`src/rtl/pipe_hazard_ctrl_if.sv`:
```
// S1 instruction, configuration and hazard-control signals shared between the
// decode stage (master) and the hazard controller (slave).
interface pipe_hazard_ctrl_if;
  logic        s1_valid;
  logic [4:0]  s1_rs;
  logic [4:0]  s1_rt;
  logic        s1_uses_rt;
  logic        s1_we;
  logic [4:0]  s1_ws;
  logic        cfg_wr;
  logic        cfg_fwd;
  logic        stall;
  logic        bubble;
  logic [1:0]  fwd_a;
  logic [1:0]  fwd_b;
  logic [15:0] retire_cnt;
  logic [15:0] stall_cnt;

  modport master (
    output s1_valid, s1_rs, s1_rt, s1_uses_rt, s1_we, s1_ws, cfg_wr, cfg_fwd,
    input  stall, bubble, fwd_a, fwd_b, retire_cnt, stall_cnt
  );

  modport slave (
    input  s1_valid, s1_rs, s1_rt, s1_uses_rt, s1_we, s1_ws, cfg_wr, cfg_fwd,
    output stall, bubble, fwd_a, fwd_b, retire_cnt, stall_cnt
  );
endinterface

```
`src/rtl/pipe_hazard_ctrl.sv`:
```
// Data-hazard controller for a 3-stage pipeline: tracks the writers in S2/S3 and
// either forwards their results to S1 or stalls S1 until the hazard drains.
module pipe_hazard_ctrl #(
  parameter bit FWD_DEFAULT = 1'b1
) (
  input logic              clk,
  input logic              rst,
  pipe_hazard_ctrl_if.slave bus
);

  typedef struct packed {
    logic       valid;
    logic       we;
    logic [4:0] ws;
  } trk_t;

  trk_t        t2_reg, t3_reg, t2_next;
  trk_t        trk [2];
  logic        fwd_en_reg;
  logic [15:0] retire_cnt_reg, stall_cnt_reg;

  logic [1:0]  live, hit_a, hit_b;
  logic        stall_int;
  logic [1:0]  fwd_a_int, fwd_b_int;

  // Entry 0 is the youngest (S2) so it wins the forwarding priority below.
  assign trk[0] = t2_reg;
  assign trk[1] = t3_reg;

  // Hits are masked during reset so S1 never sees stale tracker contents.
  generate
    for (genvar gi = 0; gi < 2; gi++) begin : g_trk
      assign live[gi]  = trk[gi].valid & trk[gi].we & (trk[gi].ws != 5'd0);
      assign hit_a[gi] = live[gi] & bus.s1_valid & ~rst & (trk[gi].ws == bus.s1_rs);
      assign hit_b[gi] = live[gi] & bus.s1_valid & ~rst & bus.s1_uses_rt
                         & (trk[gi].ws == bus.s1_rt);
    end
  endgenerate

  function automatic logic [1:0] fwd_sel(input logic [1:0] hits);
    if (hits[0])      return 2'b01;
    else if (hits[1]) return 2'b10;
    else              return 2'b00;
  endfunction

  function automatic logic [15:0] sat_inc(input logic [15:0] v);
    return (v == 16'hFFFF) ? v : v + 16'd1;
  endfunction

  always_comb begin
    stall_int = 1'b0;
    fwd_a_int = 2'b00;
    fwd_b_int = 2'b00;
    if (fwd_en_reg) begin
      fwd_a_int = fwd_sel(hit_a);
      fwd_b_int = fwd_sel(hit_b);
    end else begin
      stall_int = (|hit_a) | (|hit_b);
    end
  end

  // A stalled S1 instruction is replaced by a bubble entering S2.
  always_comb begin
    t2_next       = '0;
    t2_next.valid = bus.s1_valid & ~stall_int;
    t2_next.we    = bus.s1_we;
    t2_next.ws    = bus.s1_ws;
  end

  always_ff @(posedge clk) begin
    if (rst) begin
      t2_reg         <= '0;
      t3_reg         <= '0;
      fwd_en_reg     <= FWD_DEFAULT;
      retire_cnt_reg <= 16'd0;
      stall_cnt_reg  <= 16'd0;
    end else begin
      t3_reg <= t2_reg;
      t2_reg <= t2_next;
      if (bus.cfg_wr)
        fwd_en_reg <= bus.cfg_fwd;
      if (t3_reg.valid)
        retire_cnt_reg <= sat_inc(retire_cnt_reg);
      if (stall_int)
        stall_cnt_reg <= sat_inc(stall_cnt_reg);
    end
  end

  assign bus.stall      = stall_int;
  assign bus.bubble     = stall_int;
  assign bus.fwd_a      = fwd_a_int;
  assign bus.fwd_b      = fwd_b_int;
  assign bus.retire_cnt = retire_cnt_reg;
  assign bus.stall_cnt  = stall_cnt_reg;

endmodule

```
`src/flat_wrapper.sv`:
```
// flat-port wrapper written by rule: the top's interface ports become plain ports
module pipe_hazard_ctrl_flat 
#(
  parameter bit FWD_DEFAULT = 1'b1
)
  (clk, rst, bus_s1_valid, bus_s1_rs, bus_s1_rt, bus_s1_uses_rt, bus_s1_we, bus_s1_ws, bus_cfg_wr, bus_cfg_fwd, bus_stall, bus_bubble, bus_fwd_a, bus_fwd_b, bus_retire_cnt, bus_stall_cnt);
  pipe_hazard_ctrl_if bus_i ();
  input logic clk;
  input logic rst;
  input wire logic [$bits(bus_i.s1_valid)-1:0] bus_s1_valid;
  input wire logic [$bits(bus_i.s1_rs)-1:0] bus_s1_rs;
  input wire logic [$bits(bus_i.s1_rt)-1:0] bus_s1_rt;
  input wire logic [$bits(bus_i.s1_uses_rt)-1:0] bus_s1_uses_rt;
  input wire logic [$bits(bus_i.s1_we)-1:0] bus_s1_we;
  input wire logic [$bits(bus_i.s1_ws)-1:0] bus_s1_ws;
  input wire logic [$bits(bus_i.cfg_wr)-1:0] bus_cfg_wr;
  input wire logic [$bits(bus_i.cfg_fwd)-1:0] bus_cfg_fwd;
  output wire logic [$bits(bus_i.stall)-1:0] bus_stall;
  output wire logic [$bits(bus_i.bubble)-1:0] bus_bubble;
  output wire logic [$bits(bus_i.fwd_a)-1:0] bus_fwd_a;
  output wire logic [$bits(bus_i.fwd_b)-1:0] bus_fwd_b;
  output wire logic [$bits(bus_i.retire_cnt)-1:0] bus_retire_cnt;
  output wire logic [$bits(bus_i.stall_cnt)-1:0] bus_stall_cnt;
  assign bus_i.s1_valid = bus_s1_valid;
  assign bus_i.s1_rs = bus_s1_rs;
  assign bus_i.s1_rt = bus_s1_rt;
  assign bus_i.s1_uses_rt = bus_s1_uses_rt;
  assign bus_i.s1_we = bus_s1_we;
  assign bus_i.s1_ws = bus_s1_ws;
  assign bus_i.cfg_wr = bus_cfg_wr;
  assign bus_i.cfg_fwd = bus_cfg_fwd;
  assign bus_stall = bus_i.stall;
  assign bus_bubble = bus_i.bubble;
  assign bus_fwd_a = bus_i.fwd_a;
  assign bus_fwd_b = bus_i.fwd_b;
  assign bus_retire_cnt = bus_i.retire_cnt;
  assign bus_stall_cnt = bus_i.stall_cnt;
  pipe_hazard_ctrl #(.FWD_DEFAULT(FWD_DEFAULT)) u_core (.clk(clk), .rst(rst), .bus(bus_i));
endmodule
```
`config.mk`:
```
export PLATFORM = asap7
export DESIGN_NAME = pipe_hazard_ctrl_flat
export DESIGN_NICKNAME = d
export VERILOG_FILES = /design/src/rtl/pipe_hazard_ctrl_if.sv /design/src/rtl/pipe_hazard_ctrl.sv /design/src/flat_wrapper.sv
export SDC_FILE = /design/constraint.sdc
export NUM_CORES = 1
export LEC_CHECK = 0
export BUFFER_PORTS_ARGS = -buffer_cell BUFx2_ASAP7_75t_R
export CAP_MARGIN = 20
export CORE_MARGIN = 1
export CORE_UTILIZATION = 29
export CORNER = TC
export DETAILED_ROUTE_END_ITERATION = 7
export PLACE_DENSITY = 0.58
export SLEW_MARGIN = 30
export SYNTH_ARGS = -nofsm -noshare
export SYNTH_HDL_FRONTEND = slang
export SYNTH_SLANG_ARGS = --single-unit
```
`constraint.sdc`:
```
# times in ps, capacitances in fF
create_clock -name clk -period 407 [get_ports clk]
set_input_delay 40.7 -clock clk [delete_from_list [all_inputs] [get_ports clk]]
set_output_delay 40.7 -clock clk [all_outputs]
set_load 1 [all_outputs]
```
# Word level (Yosys, flattened, before mapping)
# Cells that the tools add are included.
dict set report classes {
  add_sub_neg 2
  n_eq_ne 6
  mux 7
  bitwise_logic 20
  reduce_logical 6
}
# cell n
set op_table {}
lappend op_table {{16-bit by 1-bit adder with 16-bit output, second input constant} 2}
lappend op_table {{16-bit == test, second input constant} 2}
lappend op_table {{5-bit == test} 4}
lappend op_table {{1-bit AND} 15}
lappend op_table {{2-bit 2-to-1 mux} 6}
lappend op_table {{5-bit nonzero test} 2}
lappend op_table {{1-bit inverter} 4}
lappend op_table {{2-bit AND reduction} 2}
lappend op_table {{2-bit OR reduction} 2}
lappend op_table {{1-bit 2-to-1 mux} 1}
lappend op_table {{1-bit bitwise OR} 1}
dict set report totals {
  regBits 47
  inputBits 22
  out_inout_bits 38
  word_cells 50
}

# Logic depth before layout (Yosys ltp)
# Gate-level depths: netlist of the first run.
dict set report logic_depth {
  ltp_word 11
  ltp_mapped 8
  depth_no_buf 6
}

# Least setup slack after synthesis of the first run
# OpenSTA, ideal clock, no wires.
dict set report synth_path {
  path_kind {flip-flop to flip-flop}
  from {reg u_core.t2_reg[4] in the netlist's numbering}
  to {reg u_core.stall_cnt_reg[2], in the netlist u_core.bus.stall_cnt[2]}
  setup_time_ps 20.2
  arrival_time_ps 314.1
  required_ps 386.8
  setup_slack_ps 72.8
  path_stages_with_launch 8
  n_path_buf 1
  synth_period_minus_slack_ps 334.2
  cell_sequence {DFFHQNx1 -> AND5x1 -> OR5x2 -> OA33x2 -> NAND3x2 -> BUFx12f -> AO31x2 -> AND3x2}
}
dict set report synth_via {
  elab_chain_len 10
  word_cells_on_any_way 14
  classes_between {2 x eq/ne; 1 x mux; 7 x bitwise; 4 x reduce/logical}
}
# element line
set synth_lines {}
lappend synth_lines {{from (decl)} pipe_hazard_ctrl.sv:17} ;# trk_t t2_reg, t3_reg, t2_next;
lappend synth_lines {{from (signal assigned)} pipe_hazard_ctrl.sv:79} ;# t2_reg <= t2_next;
lappend synth_lines {{5-bit nonzero test} pipe_hazard_ctrl.sv:33} ;# assign live[gi] = trk[gi].valid & trk[gi].we & (trk[gi].ws != 5'd0);
lappend synth_lines {{1-bit AND} pipe_hazard_ctrl.sv:33}
lappend synth_lines {{1-bit AND (2 in series)} {pipe_hazard_ctrl.sv:34, pipe_hazard_ctrl.sv:35}}
lappend synth_lines {{1-bit AND} pipe_hazard_ctrl.sv:35} ;# assign hit_b[gi] = live[gi] & bus.s1_valid & ~rst & bus.s1_uses_rt
lappend synth_lines {{1-bit AND} pipe_hazard_ctrl.sv:36} ;# & (trk[gi].ws == bus.s1_rt);
lappend synth_lines {{2-bit OR reduction} pipe_hazard_ctrl.sv:58} ;# stall_int = (|hit_a) | (|hit_b);
lappend synth_lines {{1-bit bitwise OR (*)} pipe_hazard_ctrl.sv:58}
lappend synth_lines {{1-bit 2-to-1 mux (*)} pipe_hazard_ctrl.sv:54} ;# if (fwd_en_reg) begin
lappend synth_lines {{2-bit AND reduction (no source line) (*)} n/a}
lappend synth_lines {{to (signal assigned)} pipe_hazard_ctrl.sv:85} ;# stall_cnt_reg <= sat_inc(stall_cnt_reg);
lappend synth_lines {{to (decl)} pipe_hazard_ctrl.sv:20} ;# logic [15:0] retire_cnt_reg, stall_cnt_reg;
# Mark *: on every way between the ends. The rest lies on a longest branch, timed or not.
# A chain may end at the register's enable or synchronous reset.

# Final worst setup path of the first run
dict set report layout_path {
  from {reg u_core.t3_reg[4] in the netlist's numbering}
  to {out bus_stall}
}
dict set report layout_via {
  elab_chain_len 9
  word_cells_on_any_way 13
  classes_between {2 x eq/ne; 1 x mux; 7 x bitwise; 3 x reduce/logical}
}
# element line
set layout_lines {}
lappend layout_lines {{from (decl)} pipe_hazard_ctrl.sv:17}
lappend layout_lines {{from (signal assigned)} pipe_hazard_ctrl.sv:78} ;# t3_reg <= t2_reg;
lappend layout_lines {{5-bit nonzero test} pipe_hazard_ctrl.sv:33}
lappend layout_lines {{1-bit AND} pipe_hazard_ctrl.sv:33}
lappend layout_lines {{1-bit AND (2 in series)} {pipe_hazard_ctrl.sv:34, pipe_hazard_ctrl.sv:35}}
lappend layout_lines {{1-bit AND} pipe_hazard_ctrl.sv:35}
lappend layout_lines {{1-bit AND} pipe_hazard_ctrl.sv:36}
lappend layout_lines {{2-bit OR reduction} pipe_hazard_ctrl.sv:58}
lappend layout_lines {{1-bit bitwise OR (*)} pipe_hazard_ctrl.sv:58}
lappend layout_lines {{1-bit 2-to-1 mux (*)} pipe_hazard_ctrl.sv:54}
lappend layout_lines {{to (decl)} flat_wrapper.sv:18} ;# output wire logic [$bits(bus_i.stall)-1:0] bus_stall;
# Marked as above.

==> results of run 1 <==
## timing repair
item                       CTS  global route
pin swaps                    0             2
setup buffers                0            12
hold endpoints to repair     7             0
resized for setup            1             0
hold buffers                 7             0
gates cloned                 0             0
setup endpoints to repair    2             2
## worst max-delay path, delay by kind of cell, from the launching register on
| kind | cells | cell delay [ps] |
|---|---|---|
| simple gates | 3 | 151 |
| buf+inv | 2 | 39 |
| compound gates | 1 | 37 |
| flops | 1 | 65 |
## metrics by stage
stage | utilization | total power, mW
finish | 0.364 | 0.248
floorplan | - | 0.164
global placement | 0.344 | 0.170
global route | 0.364 | 0.256
CTS | 0.355 | 0.249
detailed placement | 0.344 | 0.170
## cells in the final DEF, fill, tap and decap left out, types with 9 or more instances in the layout
cell,instances
AO21x1,9
DFFHQNx1,47
BUFx2,66
XNOR2x2,21
INVx1,41
NAND2x1,12
AND2x2,10
OR4x1,10
AND3x1,17
NOR2x1,17
BUFx3,15
OR3x1,16
## power groups by stage
stage | registers [mW] | logic, mW | clock network, mW
5_1_grt | 0.140 | 0.0276 | 0.0879
4_1_cts | 0.141 | 0.0243 | 0.0845
3_3_place_gp | 0.146 | 0.0231 | 0
3_5_place_dp | 0.147 | 0.0231 | 0
2_1_floorplan | 0.146 | 0.0179 | 0
6_report | 0.140 | 0.0263 | 0.0817
## cell families (layout without fill, tap and decap cells)
group | count (synthesis) | count (layout) | share of synthesized area
simple gates | 121 | 121 | 0.320
buf+inv | 54 | 132 | 0.0824
flops | 47 | 47 | 0.371
compound gates | 32 | 32 | 0.123
xor+xnor | 24 | 24 | 0.104
## layer usage
metal	global-route usage	vias to the layer above
M1	-	1106
M2	0.116	1365
M3	0.102	126
M4	0.0197	37
M5	0.0135	0
M6	0	0
M7	0	-
## area by class of cell
| type | instances | area, µm² | share of cell area |
|---|---|---|---|
| clock buffers | 6 | 0.714 | 0.0158 |
| clock inverters | 2 | 0.175 | 0.00387 |
| inverters | 43 | 1.91 | 0.0422 |
| multi-input cells | 177 | 20.2 | 0.447 |
| flip-flops and latches | 47 | 13.7 | 0.303 |
| well taps | 82 | 2.39 | 0.0529 |
| repair buffers | 81 | 6.12 | 0.135 |
## worst max-delay path by stage
stage / slack (ps) / depth (start not counted) / to
after CTS: 3 / 6 / bus_stall
after global routing: 0.7 / 6 / bus_bubble
final: 13 / 6 / bus_stall
after detailed placement: 39 / 6 / u_core.bus.stall_cnt[15]$_SDFFE_PP0P_
after floorplan: 73 / 7 / u_core.bus.stall_cnt[2]$_SDFFE_PP0P_
after global placement: 42 / 6 / u_core.bus.stall_cnt[15]$_SDFFE_PP0P_
==> summary.txt, run 1 <==
status: finished, final reports clean
YS warnings: 1
IO Port Bufs: 59
post-synthesis sequential area ratio: 0.371
Clock Sink Count: 47
core area: 124 µm²
Post-Synthesis Cell Area: 37.0 µm²
design area: 45.2 µm²
post-detailed-route count of antenna-violating nets: 0
Final GP Congestion: 0.534
slew margin rel.: 0.667
RSZ-0062 raised after global routing: no
Final min period: 394 ps
Pleak: 40.5 nW
P_int: 0.189 mW
vias per cell: 6.01
CP Cell Sequence: AND5x1 > OR5x1 > OR4x2 > AO31x2 > INVx1 > BUFx2
Antenna diodes: 0
reg2reg setup slack: 39 ps
Initial Util: 0.297
row count: 41
CP Class: reg2out
Avg Cell Area, Syn: 0.133 µm²
Mapped Cells: 278
Slowest-stage cell, CP: DFFHQNx1
Max Freq: 2540 MHz
die width: 13.3 µm
Die Y: 13.3 µm
DR iter-0 viols: 35
Clock Power Share: 0.329
vias in the first global route: 2554
Fin. Hold Viols: 0
asr flop ratio synth: 0
critical path's largest stage delay: 65 ps
worst hold endpoint: u_core.t3_reg[4]$_SDFF_PP0_
final setup fails: 0
Root Driver: BUFx4
Net Switching: 0.0598 mW
Cells after DPL: 411
Pre-antenna DRT Iters: 2
Hold WC Path Type: in2reg
largest net degree at the start of global routing: 21
maxcap violations: 0
Area contributors post-synth: DFFHQNx1 37%, XNOR2x2 9.1%, INVx1 4.9%, AND3x1 4.0%, NOR2x1 4.0%
startpoint type of the worst setup path: register
WL M3: 349 µm
I/O Pins: 60
Cell Area, Placed: 42.8 µm²
Area Growth Syn to Fin: 22.4%
layout cell share with drive strength beyond 1: 0.449
Fin Hold WS: 5.53 ps
Worst-Skew Late Latency: 58 ps
maximum clock insertion buffer count: 2
first-pass GRT wire length: 1.20 mm
top sig layer: M5
Worst Reg-to-Reg Cells: 7
final std cells w/o fill: 438
nets: 377
sequential share of power: 0.565
M2 wire length: 304 µm
TritonCTS clock tree: built
Logic pwr share: 0.106
Synth cell types: 36
CP Max Fanout: 10
Vias: 2634
DRC violations left: 0
most common cell in the netlist: DFFHQNx1
Clock Skew: 4.30 ps
fill cell total of the finished layout: 640
CP Data Required Time: 366 ps
DR WL/cell: 1.68 µm
Syn Nets: 300
CP endpoint kind: output port
Setup crit start: u_core.t3_reg[4]$_SDFF_PP0_
hold depth: 2
Yosys top cell area share: 0.371
Yosys top cell by area: DFFHQNx1
Final Max Slew Viols: 0
Sum Neg Setup Slack: 0 ps
CTS H-tree lvls: 2
synthesized flop and latch total: 47
Global Route Usage Sum: 0.0513
clock-pin slew on the worst setup and hold paths: 27 ps
routed wire length on M4: 56 µm
Synth top cells by count: 47 x DFFHQNx1, 41 x INVx1, 21 x XNOR2x2, 17 x AND3x1, 17 x NOR2x1
critical path arrival: 354 ps
grt ovf: 0
switching share of power: 0.241
worst setup margin: 12.6 ps
Placement Setup Slack: 38.8 ps
part of the cycle the worst path needs: 0.969
pwr/cell area: 5490 mW/mm²
hold_sp: rst
Synth Flop Type: DFFHQNx1
Die Area: 177 µm²
final WL: 736 µm
FF-to-FF Start: u_core.t2_reg[2]$_SDFF_PP0_
dpl hpwl: 571 µm
actual slew at the worst max-slew pin: 107 ps
VDD IR max: 2030 µV
r2r endpoint: u_core.bus.stall_cnt[15]$_SDFFE_PP0P_
TritonCTS Buffers: 5
No activity file was read; power rests on OpenSTA's default activity.
==> run 2, diff against run 1 <==
Settings changed: PLACE_DENSITY 0.58 to default, PLACE_DENSITY_LB_ADDON from default to 0.2.
==> summary.txt, run 2 (synthesis results as in run 1) <==
vias per cell: 5.99 (was 6.01)
multi-input logic area: 20.2 µm² (unchanged)
TritonCTS clock tree: built (unchanged)
TritonCTS Buffers: 5 (unchanged)
VDD IR max: 2460 µV (was 2030 µV)
most frequent cells in the layout: 66 x BUFx2, 47 x DFFHQNx1, 41 x INVx1, 21 x XNOR2x2, 21 x BUFx3 (was 66 x BUFx2, 47 x DFFHQNx1, 41 x INVx1, 21 x XNOR2x2)
Hold WC Path Type: in2reg (unchanged)
Worst-Skew Late Latency: 59 ps (was 58 ps)
Slowest-stage cell, CP: DFFHQNx1 (unchanged)
Pre-antenna DRT Iters: 3 (was 2)
Placement Setup Slack: 36.1 ps (was 38.8 ps)
worst setup margin: 12.3 ps (was 12.6 ps)
dpl hpwl: 583 µm (was 571 µm)
CP Data Required Time: 366 ps (about the same)
Die Y: 13.3 µm (unchanged)
CP delay by family, top: simple AND/OR/NAND/NOR gates (unchanged)
Seq. cell area: 13.7 µm² (unchanged)
largest net degree at the start of global routing: 21 (unchanged)
DRC violations left: 0 (unchanged)
RSZ-0062 raised after global routing: no (unchanged)
sequential share of power: 0.558 (was 0.565)
Clock Power Share: 0.329 (about the same)
I/O Pins: 60 (unchanged)
startpoint type of the worst setup path: register (unchanged)
final setup fails: 0 (unchanged)
post-detailed-route count of antenna-violating nets: 0 (unchanged)
maximum clock insertion buffer count: 2 (unchanged)
post-layout util: 0.368 (was 0.364)
P_int: 0.189 mW (about the same)
CP Cell Sequence: AND5x1 > OR5x1 > OR4x2 > AO31x2 > INVx1 > BUFx2 (unchanged)
critical path arrival: 354 ps (about the same)
Die Area: 177 µm² (unchanged)
WP buf/inv: 2 (unchanged)
Clock Skew: 3.91 ps (was 4.30 ps)
switching share of power: 0.243 (was 0.241)
design area: 45.8 µm² (was 45.2 µm²)
Vias: 2660 (was 2634)
Initial Util: 0.297 (unchanged)
part of the cycle the worst path needs: 0.970 (was 0.969)
clock-pin slew on the worst setup and hold paths: 28 ps (was 27 ps)
Max Freq: 2530 MHz (was 2540 MHz)
actual slew at the worst max-slew pin: 104 ps (was 107 ps)
Fin. Hold Viols: 0 (unchanged)
CP Max Fanout: 10 (unchanged)
status: finished, final reports clean (unchanged)
Final GP Congestion: 0.527 (was 0.534)
fill cell total of the finished layout: 636 (was 640)
slew margin rel.: 0.674 (was 0.667)
first-pass GRT wire length: 1.22 mm (was 1.20 mm)
DR iter-0 viols: 42 (was 35)
pwr/cell area: 5460 mW/mm² (was 5490 mW/mm²)
grt ovf: 0 (unchanged)
Pleak: 41.5 nW (was 40.5 nW)
Net Switching: 0.0607 mW (was 0.0598 mW)
vias in the first global route: 2609 (was 2554)
Final min period: 395 ps (was 394 ps)
CP endpoint kind: output port (unchanged)
core area: 124 µm² (unchanged)
reg2reg setup slack: 47 ps (was 39 ps)
critical path's largest stage delay: 66 ps (was 65 ps)
CTS H-tree lvls: 2 (unchanged)
Logic pwr share: 0.113 (was 0.106)
Antenna diodes: 0 (unchanged)
Area Growth Syn to Fin: 23.8% (was 22.4%)
die width: 13.3 µm (unchanged)
maxcap violations: 0 (unchanged)
Clock Sink Count: 47 (unchanged)
commonest non-fill, non-tap cell in the layout: BUFx2 (unchanged)
Cell Area, Placed: 43.1 µm² (was 42.8 µm²)
DR WL/cell: 1.71 µm (was 1.68 µm)
Fin Hold WS: 5.59 ps (was 5.53 ps)
Root Driver: BUFx4 (unchanged)
Sum Neg Setup Slack: 0 ps (unchanged)
Global Route Usage Sum: 0.0531 (was 0.0513)
nets: 383 (was 377)
row count: 41 (unchanged)
Final Max Slew Viols: 0 (unchanged)
final WL: 761 µm (was 736 µm)
layout cell share with drive strength beyond 1: 0.459 (was 0.449)
IO Port Bufs: 59 (unchanged)
CP Class: reg2out (unchanged)
run 2: power by group through the flow:
| stage | Clock (mW) | Combinational (mW) | Sequential [mW] |
|---|---|---|---|
| 6_report | 0.0823 | 0.0281 | 0.139 |
| 5_1_grt | 0.0889 | 0.0296 | 0.140 |
| 4_1_cts | 0.0842 | 0.0261 | 0.140 |
| 3_5_place_dp | 0 | 0.0245 | 0.146 |
| 3_3_place_gp | 0 | 0.0246 | 0.146 |
| 2_1_floorplan | 0 | 0.0179 | 0.146 |
run 2: final timing paths:
| kind | end | from | cells after the start |
|---|---|---|---|
| setup / recovery | bus_stall | u_core.t3_reg[2]$_SDFF_PP0_ | 6 |
| hold / removal | u_core.fwd_en_reg$_SDFFE_PP1P_ | bus_cfg_wr | 3 |
| setup reg to reg | u_core.bus.stall_cnt[15]$_SDFFE_PP0P_ | u_core.t2_reg[2]$_SDFF_PP0_ | 7 |
| hold reg to reg | u_core.t3_reg[6]$_SDFF_PP0_ | u_core.t2_reg[6]$_SDFF_PP0_ | 1 |
run 2: stage by stage:
step | power [mW] | std cells
final | 0.250 | 444
after CTS | 0.250 | 431
after global placement | 0.170 | 415
after global routing | 0.258 | 444
after floorplan | 0.164 | 278
after detailed placement | 0.170 | 415
run 2: timing repair:
item                                    in CTS  in global routing
endpoints found under the setup margin       2                  2
hold buffers                                 7                  0
hold endpoints to repair                     7                  0
setup buffers                                1                 13
pin swaps                                    0                  3
gates resized for setup                      1                  0
run 2: final cells by class:
| type | instances | area share |
|---|---|---|
| Sequential cell | 47 | 0.299 |
| Tap cell | 82 | 0.0522 |
| Inverter | 43 | 0.0417 |
| Timing Repair Buffer | 87 | 0.145 |
| Clock buffer | 6 | 0.0156 |
| Multi-Input combinational cell | 177 | 0.442 |
| Clock inverter | 2 | 0.00382 |
run 2: worst reg2reg max path: cells and delay by family, from the launching register on:
family	cells	stage delay, ps
AO/OA/AOI/OAI	1	21
flip-flops	1	68
AND/OR/NAND/NOR	5	235
buffers and inverters	1	25
run 2: metal layers:
layer  track usage  share of wire  wire length (µm)  up-vias
M7               0              0                 0        -
M6               0              0                 0        0
M5          0.0155          0.034                26        2
M4          0.0208          0.066                50       37
M3           0.103           0.47               356      106
M2           0.121           0.43               328     1397
M1               -              -                 -     1118
==> run 3, diff against run 2 <==
Settings changed: PLACE_DENSITY from default to 0.45, PLACE_DENSITY_LB_ADDON 0.2 to default, SETUP_SLACK_MARGIN from default to 15.0.
==> summary.txt, run 3 (synthesis results as in run 1) <==
row count: 41 (unchanged)
critical path's largest stage delay: 63 ps (was 66 ps)
clock-pin slew on the worst setup and hold paths: 28 ps (about the same)
WL M3: 371 µm (was 356 µm)
cell with the most instances on the worst path: BUFx3
slew margin rel.: 0.643 (was 0.674)
Fin. Hold Viols: 0 (unchanged)
maximum clock insertion buffer count: 2 (unchanged)
Clock Sink Count: 47 (unchanged)
Die Area: 177 µm² (unchanged)
Initial Util: 0.297 (unchanged)
Pre-antenna DRT Iters: 3 (unchanged)
DR WL/cell: 1.76 µm (was 1.71 µm)
Clock Skew: 3.60 ps (was 3.91 ps)
Antenna diodes: 0 (unchanged)
layout cell share with drive strength beyond 1: 0.457 (was 0.459)
final setup fails: 0 (unchanged)
worst setup margin: 28.1 ps (was 12.3 ps)
Net Switching: 0.0619 mW (was 0.0607 mW)
vias in the first global route: 2598 (was 2609)
commonest non-fill, non-tap cell in the layout: BUFx2 (unchanged)
M2 wire length: 333 µm (was 328 µm)
Vias: 2691 (was 2660)
IO Port Bufs: 59 (unchanged)
Clock Power Share: 0.376 (was 0.329)
core area: 124 µm² (unchanged)
pwr/cell area: 5840 mW/mm² (was 5460 mW/mm²)
vias per cell: 6.07 (was 5.99)
startpoint type of the worst setup path: register (unchanged)
Worst-Skew Late Latency: 59 ps (about the same)
Cells after DPL: 413 (was 415)
grt ovf: 0 (unchanged)
critical path arrival: 427 ps (was 354 ps)
DR iter-0 viols: 30 (was 42)
sequential share of power: 0.520 (was 0.558)
Pleak: 41.9 nW (was 41.5 nW)
P_int: 0.206 mW (was 0.189 mW)
CP endpoint kind: register (was output port)
status: finished, final reports clean (unchanged)
Slowest-stage cell, CP: DFFHQNx1 (unchanged)
Sum Neg Setup Slack: 0 ps (unchanged)
Global Route Usage Sum: 0.0541 (was 0.0531)
Placement Setup Slack: 35.7 ps (was 36.1 ps)
VDD IR max: 3190 µV (was 2460 µV)
actual slew at the worst max-slew pin: 114 ps (was 104 ps)
CP Max Fanout: 19 (was 10)
switching share of power: 0.231 (was 0.243)
Max Freq: 2640 MHz (was 2530 MHz)
post-detailed-route count of antenna-violating nets: 0 (unchanged)
final std cells w/o fill: 443 (was 444)
first-pass GRT wire length: 1.22 mm (about the same)
largest net degree at the start of global routing: 24 (was 21)
CTS H-tree lvls: 2 (unchanged)
CP Data Required Time: 455 ps (was 366 ps)
most frequent cells in the layout: 66 x BUFx2, 47 x DFFHQNx1, 41 x INVx1, 21 x XNOR2x2, 20 x BUFx3 (was 66 x BUFx2, 47 x DFFHQNx1, 41 x INVx1, 21 x XNOR2x2, 21 x BUFx3)
Final min period: 379 ps (was 395 ps)
Logic pwr share: 0.104 (was 0.113)
RSZ-0062 raised after global routing: no (unchanged)
Root Driver: BUFx4 (unchanged)
DRC violations left: 0 (unchanged)
CP Cell Sequence: AND5x1 > OR5x1 > OR4x2 > BUFx3 > BUFx3 > NAND3x2 > AND4x2 > OA21x2 (was AND5x1 > OR5x1 > OR4x2 > AO31x2 > INVx1 > BUFx2)
TritonCTS clock tree: built (unchanged)
I/O Pins: 60 (unchanged)
maxcap violations: 0 (unchanged)
Die Y: 13.3 µm (unchanged)
dpl hpwl: 594 µm (was 583 µm)
Final GP Congestion: 0.516 (was 0.527)
part of the cycle the worst path needs: 0.931 (was 0.970)
CP Class: reg2reg (was reg2out)
Fin Hold WS: 6.70 ps (was 5.59 ps)
Final Max Slew Viols: 0 (unchanged)
Area Growth Syn to Fin: 24.3% (was 23.8%)
TritonCTS Buffers: 5 (unchanged)
Hold WC Path Type: in2reg (unchanged)
nets: 382 (was 383)
routed wire length on M4: 44 µm (was 50 µm)
die width: 13.3 µm (unchanged)
final WL: 780 µm (was 761 µm)
==> run 3: cell count changes in the layout (fill, tap and decap cells not counted) <==
| cell | delta |
|---|---|
| INVx3 | -1 |
| BUFx10 | -1 |
| BUFx3 | -1 |
| BUFx24 | +1 |
| BUFx4f | +1 |
==> run 3: final cells by class <==
class                           instances  area (µm²)
Clock inverter                          1       0.102
Fill cell                             661        78.4
Clock buffer                            7        1.06
Sequential cell                        47        13.7
Inverter                               43        1.91
Timing Repair Buffer                   86        6.56
Tap cell                               82        2.39
Multi-Input combinational cell        177        20.2
==> run 3: routing by layer <==
metal  global-route usage  share of wire  vias to the layer above
M4                 0.0215          0.056                       37
M6                      0              0                        0
M3                  0.107           0.48                       90
M2                  0.119           0.43                     1448
M5                 0.0188          0.040                        0
M7                      0              0                        -
M1                      -              -                     1116
==> run 3: critical path, delay by kind of cell (launching register included) <==
kind                   cells  cell delay, ps
flip-flops                 1              63
AO/OA/AOI/OAI              1              21
AND/OR/NAND/NOR            5             232
buffers and inverters      2              43
==> run 3: per-stage QoR <==
step / power (mW) / utilization / area (µm²)
6_report: 0.268 / 0.370 / 46.0
5_1_grt: 0.276 / 0.370 / 46.0
4_1_cts: 0.270 / 0.366 / 45.5
3_5_place_dp: 0.170 / 0.345 / 43.0
3_3_place_gp: 0.170 / 0.345 / 43.0
2_1_floorplan: 0.164 / - / 37.0
==> run 3: worst paths after layout <==
kind / from / end / slack [ps] / depth (start not counted)
max: u_core.t3_reg[4]$_SDFF_PP0_ / u_core.bus.stall_cnt[15]$_SDFFE_PP0P_ / 28 / 8
min: bus_cfg_wr / u_core.fwd_en_reg$_SDFFE_PP1P_ / 7 / 3
max reg2reg: u_core.t3_reg[4]$_SDFF_PP0_ / u_core.bus.stall_cnt[15]$_SDFFE_PP0P_ / 28 / 8
min reg2reg: u_core.t2_reg[6]$_SDFF_PP0_ / u_core.t3_reg[6]$_SDFF_PP0_ / 52 / 1
==> run 3: repair_timing <==
item / 4_1_cts / 5_1_grt
setup buffers: 10 / 5
gates resized for setup: 1 / 0
hold endpoints to repair: 7 / 0
pin swaps: 3 / 1
hold buffers: 7 / 0
endpoints found under the setup margin: 2 / 2
==> run 3: power by group through the flow <==
stage	logic [mW]	clock network (mW)	registers [mW]
2_1_floorplan	0.0179	0	0.146
3_3_place_gp	0.0245	0	0.146
3_5_place_dp	0.0244	0	0.146
4_1_cts	0.0273	0.103	0.140
5_1_grt	0.0292	0.107	0.140
6_report	0.0280	0.101	0.140
